--- src/rtl/traceback_unit.sv ---
// Traceback engine: walks the direction memory from an end cell back to the
// origin, emitting one alignment op (M/D/I) per valid/ready handshake.
module traceback_unit #(
    parameter int ROW_W = 10,
    parameter int COL_W = 10
) (
    input  logic                   i_clk,
    input  logic                   i_rst_n,
    input  logic                   i_start,
    input  logic [ROW_W-1:0]       i_row,
    input  logic [COL_W-1:0]       i_col,
    output logic                   o_mem_en,
    output logic [ROW_W-1:0]       o_mem_row,
    output logic [COL_W-1:0]       o_mem_col,
    input  logic [3:0]             i_mem_data,
    output logic [1:0]             o_op,
    output logic                   o_valid,
    input  logic                   i_ready,
    output logic                   o_busy,
    output logic                   o_done,
    output logic [ROW_W+COL_W:0]   o_len
);

    localparam int LEN_W = ROW_W + COL_W + 1;

    typedef enum logic [2:0] {S_IDLE, S_RD, S_CAP, S_EMIT, S_TAIL, S_DONE} state_t;
    typedef enum logic [1:0] {MAT_V, MAT_I, MAT_D} mat_t;
    typedef enum logic [1:0] {OP_M = 2'd0, OP_D = 2'd1, OP_I = 2'd2} op_t;

    state_t           state;
    mat_t             mat;
    logic [ROW_W-1:0] row;
    logic [COL_W-1:0] col;
    logic [3:0]       dir_r;

    op_t              step_op;
    mat_t             step_mat;
    logic [ROW_W-1:0] adv_row;
    logic [COL_W-1:0] adv_col;

    // dir = {d_dir, i_dir, v_dir[1:0]}; v_dir = 3 is illegal and decodes as M
    function automatic op_t pick_op(input logic [3:0] dir, input mat_t m);
        op_t op;
        case (m)
            MAT_D:   op = OP_D;
            MAT_I:   op = OP_I;
            default: begin
                case (dir[1:0])
                    2'd1:    op = OP_D;
                    2'd2:    op = OP_I;
                    default: op = OP_M;
                endcase
            end
        endcase
        return op;
    endfunction

    function automatic mat_t pick_mat(input logic [3:0] dir, input op_t op);
        mat_t m;
        case (op)
            OP_D:    m = dir[3] ? MAT_V : MAT_D;
            OP_I:    m = dir[2] ? MAT_V : MAT_I;
            default: m = MAT_V;
        endcase
        return m;
    endfunction

    // Coordinates after the op currently being offered (EMIT or TAIL)
    always_comb begin
        step_op  = pick_op(dir_r, mat);
        step_mat = pick_mat(dir_r, step_op);
        adv_row  = row;
        adv_col  = col;
        if (state == S_TAIL) begin
            if (row != '0) adv_row = row - ROW_W'(1);
            else           adv_col = col - COL_W'(1);
        end else begin
            if (step_op != OP_I) adv_row = row - ROW_W'(1);
            if (step_op != OP_D) adv_col = col - COL_W'(1);
        end
    end

    always_ff @(posedge i_clk or negedge i_rst_n) begin
        if (!i_rst_n) begin
            state     <= S_IDLE;
            mat       <= MAT_V;
            row       <= '0;
            col       <= '0;
            dir_r     <= '0;
            o_mem_en  <= 1'b0;
            o_mem_row <= '0;
            o_mem_col <= '0;
            o_op      <= '0;
            o_valid   <= 1'b0;
            o_busy    <= 1'b0;
            o_done    <= 1'b0;
            o_len     <= '0;
        end else begin
            case (state)
                S_IDLE: begin
                    if (i_start) begin
                        row    <= i_row;
                        col    <= i_col;
                        mat    <= MAT_V;
                        o_len  <= '0;
                        o_busy <= 1'b1;
                        if (i_row == '0 && i_col == '0) begin
                            state  <= S_DONE;
                            o_done <= 1'b1;
                        end else if (i_row == '0 || i_col == '0) begin
                            state   <= S_TAIL;
                            o_valid <= 1'b1;
                            o_op    <= (i_row != '0) ? OP_D : OP_I;
                        end else begin
                            state     <= S_RD;
                            o_mem_en  <= 1'b1;
                            o_mem_row <= i_row;
                            o_mem_col <= i_col;
                        end
                    end
                end
                S_RD: begin
                    o_mem_en <= 1'b0;
                    state    <= S_CAP;
                end
                // The op is decoded from the raw memory word here so that
                // o_op is already registered in the first EMIT cycle.
                S_CAP: begin
                    dir_r   <= i_mem_data;
                    o_op    <= pick_op(i_mem_data, mat);
                    o_valid <= 1'b1;
                    state   <= S_EMIT;
                end
                S_EMIT, S_TAIL: begin
                    if (i_ready) begin
                        row   <= adv_row;
                        col   <= adv_col;
                        o_len <= o_len + LEN_W'(1);
                        if (state == S_EMIT) mat <= step_mat;
                        // Reaching the origin skips an empty TAIL visit
                        if (adv_row == '0 && adv_col == '0) begin
                            state   <= S_DONE;
                            o_valid <= 1'b0;
                            o_done  <= 1'b1;
                        end else if (adv_row == '0 || adv_col == '0) begin
                            state   <= S_TAIL;
                            o_valid <= 1'b1;
                            o_op    <= (adv_row != '0) ? OP_D : OP_I;
                        end else begin
                            state     <= S_RD;
                            o_valid   <= 1'b0;
                            o_mem_en  <= 1'b1;
                            o_mem_row <= adv_row;
                            o_mem_col <= adv_col;
                        end
                    end
                end
                S_DONE: begin
                    o_done <= 1'b0;
                    o_busy <= 1'b0;
                    state  <= S_IDLE;
                end
                default: state <= S_IDLE;
            endcase
        end
    end

endmodule

--- config.mk ---
export PLATFORM = ihp-sg13g2
export DESIGN_NAME = traceback_unit
export DESIGN_NICKNAME = d
export VERILOG_FILES = /design/src/rtl/traceback_unit.sv
export SDC_FILE = /design/constraint.sdc
export NUM_CORES = 1
export LEC_CHECK = 0
export ABC_CLOCK_PERIOD_IN_PS = 3900
export BUFFER_PORTS_ARGS = -buffer_cell sg13g2_buf_2
export CAP_MARGIN = 25
export CORE_ASPECT_RATIO = 0.6
export CORE_MARGIN = 20
export CORE_UTILIZATION = 50
export DETAILED_ROUTE_END_ITERATION = 8
export PLACE_DENSITY = 0.83
export SYNTH_ARGS = -nofsm -noshare
export SYNTH_HDL_FRONTEND = slang
export SYNTH_SLANG_ARGS = --single-unit
--- constraint.sdc ---
create_clock -name i_clk -period 3.9 [get_ports i_clk]
set_clock_uncertainty 0.05 [all_clocks]
set_input_delay 0.39 -clock i_clk [delete_from_list [all_inputs] [get_ports i_clk]]
set_output_delay 0.39 -clock i_clk [all_outputs]
set_load 0.01 [all_outputs]
==> impl_results.md, run 1 <==
* HP Class: in2reg
* Post-route ant nets at 0
* Worst slew pin tran at 0.439 ns
* RSZ-0062 raised after global routing: no
* Core area at 15700 µm²
* Port bufs at 74
* Longest Clk Path Bufs at 2
* Run status: complete, but fails checks
* Die Span X at 207 µm
* Hold_buf cts at 0
* CP bufs+invs at 2
* Syn Inst Count at 515
* Fillers at 783
* Final-stage net count at 639
* GRT Total Usage at 8.12%
* FP Rows at 25
* Commonest non-fill, non-tap cell in the layout: dfrbpq_1
* Worst R2R Path Depth at 10
* Critical Path Fanout Max at 8
* Number of synthesis warnings at 1
* Clock sink count at 76
* Reg clk slew, reported paths at 0.03 ns
* Crit-path cells: nor4_2, nand3_1, nor2_2, a21oi_1, o21ai_1, a221oi_1, nor2_2, buf_1, buf_1, mux2_2
* Worst path arrival time at 2.97 ns
* Ant. Diodes at 0
* Die ar. at 29000 µm²
* GP Congestion at 0.547
* Fin crit period at 2.85 ns
* Peak VDD IR at 6.51 mV
* Vias in the first global route at 4220
* Cell area power density at 441 nW/µm²
* Mapped Avg Cell Area at 16.2 µm²
* GRT overflow at 0
* Critical Path RT at 4.02 ns
* Largest net degree at the start of global routing at 17
* Area of the multi-input gates at 4050 µm²
* Num ports at 75
* Critical path class: reg2reg
* CTS tree: done
* Worst Setup End Kind: flip-flop
* Reg area at 3720 µm²
* Flops & latches, synth at 76
* Routed wire per std cell at 28.7 µm
* DR vias/cell at 6.78
* Root Driver: buf_8
* Pre-antenna DRT Iters at 5
* Iter 0 DRT Violations at 271
* Tapcell Cnt at 0
* Final setup vio count at 0
* Startpoint class of the critical path: flip-flop
* Area Overhead vs Synth at 15.1%
* Failing checks: max-fanout violations
* Cts repair resizes at 0
* Worst path slowest cell: o21ai_1
* Worst relative slew slack at 82.5%
* Routed WL at 17600 µm
* Crit share post-route at 73.1%
* Final Max Slew Viols at 0
* Residual DRC at 0
* Post-detail-place hpwl at 13800 µm
* Syn_nets at 543
* Die Span Y at 140 µm
* Post-CTS setup buffer count at 0
* Levels on crit path at 10
* First-pass GRT wire length at 27100 µm
* Share of cells above drive strength 1 at 17.9%
* Ys flop type: dfrbpq_1
* Maxcap violations at 0
* Max-fanout violation count at 1
* Post-Syn Area at 8350 µm²
* Register area share after synthesis at 44.6%
* Critical path's largest stage delay at 0.36 ns
* Total number of vias at 4155
* Htree depth at 4
* PnR Total Power at 0.00424 W
* Initial antenna violation count at 0
* Synth cell types at 37
* Leading cell types in the layout, fill and taps excluded: 76 x dfrbpq_1, 74 x buf_2, 53 x o21ai_1
* Final hold slack at 0.237 ns
* Family with the most delay on the worst path: simple AND/OR/NAND/NOR gates
* P_leak at 454 nW
* TritonCTS Buffers at 17
* Skew-Pair Late Insertion Delay at 0.29 ns
* Final Hold Viols at 0
* Initial Utilization at 53.1%
* Fmax achieved at 0.351 GHz
* Setup_tns at 0 ns
* Hold Path Stages at 2
cell type report:
class | instances | area share (%)
Multi-Input combinational cell | 382 | 42.1
Sequential cell | 76 | 38.7
Timing Repair Buffer | 113 | 9.92
Clock buffer | 17 | 7.79
Inverter | 21 | 1.21
Clock inverter | 4 | 0.226
per-stage QoR:
stage               utilization (%)  std cells  setup WS (ns)  area (µm²)
floorplan                         -        515           2.07        8350
global placement               56.2        592           1.25        8850
detailed placement             56.2        592           1.15        8850
CTS                            61.1        613           1.13        9620
global route                   61.1        613          0.860        9620
finish                         61.1        613           1.05        9620
worst paths after layout:
check                                    from           end  slack [ns]
worst max-delay path                   row[1]  o_mem_row[9]        1.05
worst min-delay path            i_mem_data[2]      dir_r[2]        0.24
worst max register to register         row[1]  o_mem_row[9]        1.05
worst min register to register        o_valid       o_valid        0.25
max in group asynchronous             i_rst_n  o_mem_row[9]        2.82
min in group asynchronous             i_rst_n  o_mem_col[4]        0.43
where the power goes:
group | switching [W] | internal (W) | total (W)
clock network | 0.000262 | 0.000616 | 0.000878
logic | 0.000935 | 0.000735 | 0.00167
registers | 0.000178 | 0.00151 | 0.00169
metal layers:
| layer | vias to the layer above | GRT usage (%) | wire length [µm] |
|---|---|---|---|
| Metal1 | 2063 | - | - |
| Metal2 | 1926 | 17.7 | 7950 |
| Metal3 | 162 | 15.0 | 8870 |
| Metal4 | 4 | 0 | 736 |
| Metal5 | - | 0 | 14 |
logic make-up after synthesis:
kind of cell           after synthesis  share of synthesized area [%]
AO/OA/AOI/OAI                      116                           13.7
XOR/XNOR                            21                           3.65
buffers and inverters               57                           6.91
flip-flops                          76                           44.6
multiplexers                        40                           8.88
AND/OR/NAND/NOR                    205                           22.2
synthesized netlist by cell type (2+ instances only):
| cell type | count | area share (%) |
|---|---|---|
| and4_1 | 3 | 0.52 |
| a22oi_1 | 13 | 1.7 |
| buf_1 | 18 | 1.6 |
| and3_1 | 6 | 0.91 |
| dfrbpq_1 | 76 | 45 |
| nand3_1 | 22 | 2.4 |
| xnor2_1 | 10 | 1.7 |
| mux2_1 | 31 | 6.7 |
| nor4_1 | 12 | 1.6 |
| o21ai_1 | 53 | 5.8 |
| buf_8 | 2 | 0.56 |
| buf_2 | 2 | 0.22 |
| nand3b_1 | 4 | 0.61 |
| nor2b_1 | 5 | 0.54 |
| nand2_1 | 46 | 4.0 |
| inv_1 | 20 | 1.3 |
| nor2_1 | 40 | 3.5 |
| a21oi_1 | 34 | 3.7 |
| or3_1 | 5 | 0.76 |
| nand2b_1 | 16 | 1.7 |
| and2_1 | 6 | 0.65 |
| mux2_2 | 9 | 2.2 |
| a21o_1 | 8 | 1.2 |
| nor3_1 | 21 | 2.3 |
| buf_16 | 2 | 1.1 |
| nor4_2 | 2 | 0.52 |
| xor2_1 | 11 | 1.9 |
| nor2_2 | 4 | 0.52 |
| nand4_1 | 6 | 0.78 |
| or2_1 | 4 | 0.43 |
| a221oi_1 | 7 | 1.2 |
| buf_4 | 12 | 2.1 |
flip-flops by register name (all words and copies together) (netlist names):
name       count
col           10
dir_r          4
mat            2
o_busy         1
o_done         1
o_len         21
o_mem_col     10
o_mem_en       1
o_mem_row     10
o_op           2
o_valid        1
row           10
state          3
No activity file was read; power rests on OpenSTA's default activity.
==> run 2: changes to the inputs <==
--- a/config.mk
+++ b/config.mk
@@ -5,14 +5,15 @@
 export SDC_FILE = /design/constraint.sdc
 export NUM_CORES = 1
 export LEC_CHECK = 0
-export ABC_CLOCK_PERIOD_IN_PS = 3900
+export ABC_AREA = 1
+export ABC_CLOCK_PERIOD_IN_PS = 2750
 export BUFFER_PORTS_ARGS = -buffer_cell sg13g2_buf_2
 export CAP_MARGIN = 25
 export CORE_ASPECT_RATIO = 0.6
 export CORE_MARGIN = 20
 export CORE_UTILIZATION = 50
 export DETAILED_ROUTE_END_ITERATION = 8
-export PLACE_DENSITY = 0.83
+export PLACE_DENSITY = 0.84
 export SYNTH_ARGS = -nofsm -noshare
 export SYNTH_HDL_FRONTEND = slang
 export SYNTH_SLANG_ARGS = --single-unit
==> constraint.sdc (replaced) <==
create_clock -name i_clk -period 2.75 [get_ports i_clk]
set_clock_uncertainty 0.05 [all_clocks]
set_input_delay 0.275 -clock i_clk [delete_from_list [all_inputs] [get_ports i_clk]]
set_output_delay 0.275 -clock i_clk [all_outputs]
set_load 0.01 [all_outputs]
==> impl_results.md, run 2 <==
* Syn_nets at 576
* Critical path class: reg2reg
* Commonest non-fill, non-tap cell in the layout: nand2_1
* DR WL Metal3 at 8160 µm
* Worst path arrival time at 2.51 ns
* Iter 0 DRT Violations at 304
* Critical Path RT at 2.88 ns
* GRT Total Usage at 7.94%
* FF-to-FF setup slack at 0.37 ns
* Syn Inst Count at 548
* Critical path's largest stage delay at 0.23 ns
* Crit share post-route at 86.7%
* Worst path slowest cell: nand4_1
* Area leader, netlist: dfrbpq_1
* Most common cell in the netlist: nand2_1
* Final WS setup at 0.366 ns
* Leading cell types in the layout, fill and taps excluded: 89 x nand2_1, 76 x dfrbpq_1, 74 x buf_2
* Ant. Diodes at 0
* CTS tree: done
* First-pass GRT wire length at 25300 µm
* RSZ-0062 raised after global routing: no
* Post-route ant nets at 0
* Post-CTS setup buffer count at 0
* Routed WL at 16500 µm
* Final Max Slew Viols at 0
* Area contributors post-synth: dfrbpq_1 48%, nand2_1 8.3%, nand2_2 5.7%
* Vias in the first global route at 4068
* Peak VDD IR at 19.1 mV
* Longest Clk Path Bufs at 2
* Total number of vias at 4028
* Cts repair resizes at 0
* P_leak at 401 nW
* Die Span Y at 137 µm
* Startpoint class of the critical path: flip-flop
* Fmax achieved at 0.419 GHz
* Area of the multi-input gates at 3490 µm²
* Top reg by flops: o_len
* Worst R2R Start: state[1]
* Hold_sp: i_mem_data[2]
* Routed wire per std cell at 25.1 µm
* DR vias/cell at 6.14
* Worst relative slew slack at 83.5%
* Share of cells above drive strength 1 at 21.3%
* Critical Path Fanout Max at 8
* Die ar. at 27600 µm²
* Worst R2R Path Depth at 16
* FP Rows at 24
* Synth top area share at 47.6%
* Mapped Avg Cell Area at 14.3 µm²
* Commonest cells in the netlist: 89 x nand2_1, 76 x dfrbpq_1, 68 x inv_1
* Final Hold Viols at 0
* Initial Utilization at 53.5%
* Dpl cells at 635
* Register area share after synthesis at 47.6%
* Flops & latches, synth at 76
* Number of synthesis warnings at 1
* Fillers at 723
* Area Overhead vs Synth at 18.6%
* Setup_tns at 0 ns
* Place WS at 0.432 ns
* Max-fanout violation count at 1
* Worst Setup End Kind: flip-flop
* Port bufs at 74
* Synth cell types at 27
* Htree depth at 4
* GRT overflow at 0
* HP Class: in2reg
* Worst Setup SP: state[1]
* Post-detail-place hpwl at 13400 µm
* Die Span X at 201 µm
* Reg area at 3720 µm²
* Pre-antenna DRT Iters at 4
* Cell area power density at 605 nW/µm²
* Hold_buf cts at 0
* TritonCTS Buffers at 17
* GP Congestion at 0.519
* Worst slew pin tran at 0.414 ns
* Ys flop type: dfrbpq_1
* Failing checks: max-fanout violations
* Skew-Pair Late Insertion Delay at 0.29 ns
* Crit-path cells: nor2_2, nand2_1, inv_1, nand3_1, o21ai_1, nand3_1, nor2_2, nand4_1, nand2_2, nor2_2, nand2_2, nor2b_2, buf_1, buf_1, nand3_1, nand2_2
* Largest register FFs at 21
* Tapcell Cnt at 0
* Root Driver: buf_8
* Hold Path Stages at 3
* Num ports at 75
* Residual DRC at 0
* Largest net degree at the start of global routing at 17
* Final-stage net count at 682
* Run status: complete, but fails checks
* Hold path endpoint: dir_r[2]
* Metal4 wire len at 758 µm
* Maxcap violations at 0
* Core area at 14600 µm²
* Reg clk slew, reported paths at 0.03 ns
* Initial antenna violation count at 0
* Fin crit period at 2.38 ns
* Metal2 WL at 7520 µm
* Clock sink count at 76
* Final setup vio count at 0
* Post-Syn Area at 7820 µm²
* Reg2Reg Capture Point: o_mem_col[0]
* Final Instance Count excl. Fillers at 656
## run 2: changes by cell type after synthesis, sizes merged, moves of 6 or more
| cell | previous run | this run |
|---|---|---|
| xor2 | 11 | 0 |
| nand2b | 16 | 4 |
| a22oi | 13 | 5 |
| mux2 | 40 | 8 |
| nor2 | 44 | 51 |
| inv | 21 | 68 |
| or3 | 6 | 0 |
| buf | 36 | 22 |
| nor4 | 14 | 5 |
| a221oi | 7 | 0 |
| nand2 | 46 | 130 |
| nand3 | 22 | 46 |
| nor3 | 22 | 12 |
| a21o | 8 | 2 |
## run 2: metrics by stage
step           power [W]  hold slack, ns  instance area, µm²  util [%]
2_1_floorplan    0.00377           0.230                7820         -
3_3_place_gp     0.00426           0.226                8510      58.2
3_5_place_dp     0.00436           0.230                8510      58.2
4_1_cts          0.00561          0.0879                9280      63.4
5_1_grt          0.00593           0.107                9280      63.4
6_report         0.00561           0.100                9280      63.4
## run 2: power by group
group          internal [W]  switching (W)
Combinational      0.000734        0.00129
Sequential          0.00215       0.000190
Clock              0.000874       0.000371
Total               0.00376        0.00186
## run 2: how the worst max path moves through the flow
stage | to | slack [ns] | depth (start not counted)
3_5_place_dp | o_mem_col[0] | 0.43 | 16
6_report | o_mem_col[0] | 0.37 | 16
2_1_floorplan | o_mem_col[9] | 0.84 | 19
3_3_place_gp | o_mem_col[0] | 0.60 | 16
5_1_grt | o_mem_col[0] | 0.16 | 16
4_1_cts | o_mem_col[0] | 0.44 | 16
## run 2: worst max-delay path, delay by kind of cell, from the launching register on
| kind | cells | cell delay, ns |
|---|---|---|
| and+or+nand+nor | 12 | 1.40 |
| AOI/OAI and AO/OA | 1 | 0.16 |
| DFF | 1 | 0.22 |
| buffers and inverters | 3 | 0.44 |
## run 2: kinds of logic after synthesis
group	Yosys count	synth area share, %
AO/OA/AOI/OAI	93	11.0
XOR/XNOR	7	1.30
buffers and inverters	90	7.77
flip-flops	76	47.6
multiplexers	8	1.86
AND/OR/NAND/NOR	274	30.5
## run 2: layer usage
layer | vias up | part of all wire (%) | GRT usage, %
Metal5 | - | 0.15 | 0
Metal4 | 6 | 4.6 | 0.250
Metal1 | 2060 | - | -
Metal3 | 145 | 50 | 14.5
Metal2 | 1817 | 46 | 17.3
## run 2: area by class of cell
type                            count  share of cell area, %
Clock buffer                       17                   8.07
Multi-Input combinational cell    382                   37.6
Timing Repair Buffer              109                   9.97
Inverter                           68                   3.99
Sequential cell                    76                   40.1
Clock inverter                      4                  0.235
==> run 3: changes to the inputs <==
--- a/config.mk
+++ b/config.mk
@@ -11,9 +11,10 @@
 export CAP_MARGIN = 25
 export CORE_ASPECT_RATIO = 0.6
 export CORE_MARGIN = 20
-export CORE_UTILIZATION = 50
+export CORE_UTILIZATION = 45
 export DETAILED_ROUTE_END_ITERATION = 8
-export PLACE_DENSITY = 0.84
+export GPL_TIMING_DRIVEN = 0
+export PLACE_DENSITY = 0.78
 export SYNTH_ARGS = -nofsm -noshare
 export SYNTH_HDL_FRONTEND = slang
 export SYNTH_SLANG_ARGS = --single-unit
==> impl_results.md, run 3 (same netlist as run 2, synthesis figures left out) <==
* Run status: complete, but fails checks
* Failing checks: max-fanout violations
* Hold_buf cts at 0
* Fillers at 957
* Levels on crit path at 21
* Longest Clk Path Bufs at 2
* GRT Total Usage at 7.94%
* CP bufs+invs at 5
* Largest register FFs at 21
* Top reg by flops: o_len
* Area Overhead vs Synth at 21.2%
* Clock sink count at 76
* RSZ-0062 raised after global routing: no
* Worst path arrival time at 2.61 ns
* Tapcell Cnt at 0
* Ant. Diodes at 0
* Reg2Reg Capture Point: o_mem_col[9]
* Num ports at 75
* Crit-path cells: nor2_2, nand3_1, nor2_2, nand3_1, buf_4, o21ai_1, buf_4, nand3_1, nor2_2, nand3_1, nand2_1, nand2_2, nor2_2, nand2_2, nor2b_2, buf_8, nand2_2, buf_8, buf_1, nand2_2, nand2_2
* Root Driver: buf_8
* Worst R2R Path Depth at 21
* Worst slew pin tran at 0.503 ns
* Worst R2R Start: row[0]
* Final Hold Viols at 0
* Largest net degree at the start of global routing at 17
* GRT overflow at 0
* Commonest non-fill, non-tap cell in the layout: nand2_1
* Peak VDD IR at 7.19 mV
* Vias in the first global route at 4209
* Port bufs at 74
* Total number of vias at 4042
* Routed WL at 17400 µm
* P_leak at 504 nW
* FF-to-FF setup slack at 0.27 ns
* Setup_tns at 0 ns
* Post-detail-place hpwl at 14100 µm
* First-pass GRT wire length at 26900 µm
* Share of cells above drive strength 1 at 21.8%
* Final setup vio count at 0
* Util after Layout at 56.8%
* Worst relative slew slack at 79.9%
* Die Span Y at 142 µm
* CP most frequent cell: nand2_2
* Fin crit period at 2.48 ns
* Routed wire per std cell at 25.9 µm
* HP Class: in2reg
* Core area at 16700 µm²
* Residual DRC at 0
* Critical Path Fanout Max at 8
* Initial antenna violation count at 0
* Cell area power density at 609 nW/µm²
* Critical path's largest stage delay at 0.21 ns
* Family with the most delay on the worst path: simple AND/OR/NAND/NOR gates
* Initial Utilization at 46.8%
* Area of the multi-input gates at 3490 µm²
* Post-CTS setup buffer count at 0
* Iter 0 DRT Violations at 220
* Worst path slowest cell: nand3_1
* DR vias/cell at 6.01
* Die Span X at 210 µm
* Final-stage net count at 699
* Reg clk slew, reported paths at 0.03 ns
* Final Max Slew Viols at 0
* Crit share post-route at 90.3%
* Htree depth at 4
* Reg area at 3720 µm²
* Startpoint class of the critical path: flip-flop
* Pre-antenna DRT Iters at 4
* Maxcap violations at 0
* CTS tree: done
* Critical path class: reg2reg
* Worst Setup SP: row[0]
* TritonCTS Buffers at 17
* GP Congestion at 0.504
* CP Capture Point: o_mem_col[9]
* Post-route ant nets at 0
* Worst Setup End Kind: flip-flop
* FP Rows at 26
* Cts repair resizes at 0
* Critical Path RT at 2.88 ns
* Leading cell types in the layout, fill and taps excluded: 89 x nand2_1, 76 x dfrbpq_1, 74 x buf_2
* Max-fanout violation count at 1
* Die ar. at 29900 µm²
* Skew-Pair Late Insertion Delay at 0.30 ns
* Fmax achieved at 0.403 GHz
-- run 3: cell type report --
class,instances,share of cell area (%)
multi-input cells,382,36.8
clock buffers,17,7.90
flip-flops and latches,76,39.3
plain buffers,22,2.51
repair buffers,104,9.37
clock inverters,4,0.230
inverters,68,3.90
-- run 3: tightest hold or removal path, cell delays in order --
cell and delay [ns]:
buf_2 0.06, nand2_1 0.03, o21ai_1 0.04
-- run 3: how the worst min path moves through the flow --
stage	from	slack (ns)	endpoint	cells after the start
6_report	i_mem_data[2]	0.10	dir_r[2]	3
5_1_grt	i_mem_data[0]	0.11	dir_r[0]	3
4_1_cts	i_mem_data[2]	0.09	dir_r[2]	3
3_5_place_dp	o_mem_en	0.23	o_mem_en	2
3_3_place_gp	o_mem_en	0.22	o_mem_en	2
2_1_floorplan	dir_r[2]	0.23	dir_r[2]	2
-- run 3: power breakdown --
part	internal, W	total, W	switching, W
clock	0.000874	0.00124	0.000371
sequential	0.00215	0.00234	0.000189
combinational	0.000843	0.00219	0.00135
total	0.00387	0.00578	0.00191
-- run 3: per-stage QoR --
| step | hold WS (ns) | area (µm²) | power [W] | instances | setup WS (ns) |
|---|---|---|---|---|---|
| global route | 0.111 | 9480 | 0.00612 | 673 | 0.0522 |
| global placement | 0.225 | 8500 | 0.00435 | 622 | 0.532 |
| CTS | 0.0918 | 9480 | 0.00580 | 673 | 0.271 |
| finish | 0.104 | 9480 | 0.00578 | 673 | 0.268 |
| detailed placement | 0.229 | 8710 | 0.00453 | 652 | 0.289 |
| floorplan | 0.230 | 7820 | 0.00377 | 548 | 0.840 |
-- run 3: per-layer routing --
metal / vias to the layer above / wire [µm] / GRT usage, %
Metal1: 2094 / - / -
Metal3: 88 / 8460 / 13.8
Metal5: - / 0 / 0
Metal4: 0 / 548 / 0.123
Metal2: 1860 / 8440 / 18.4
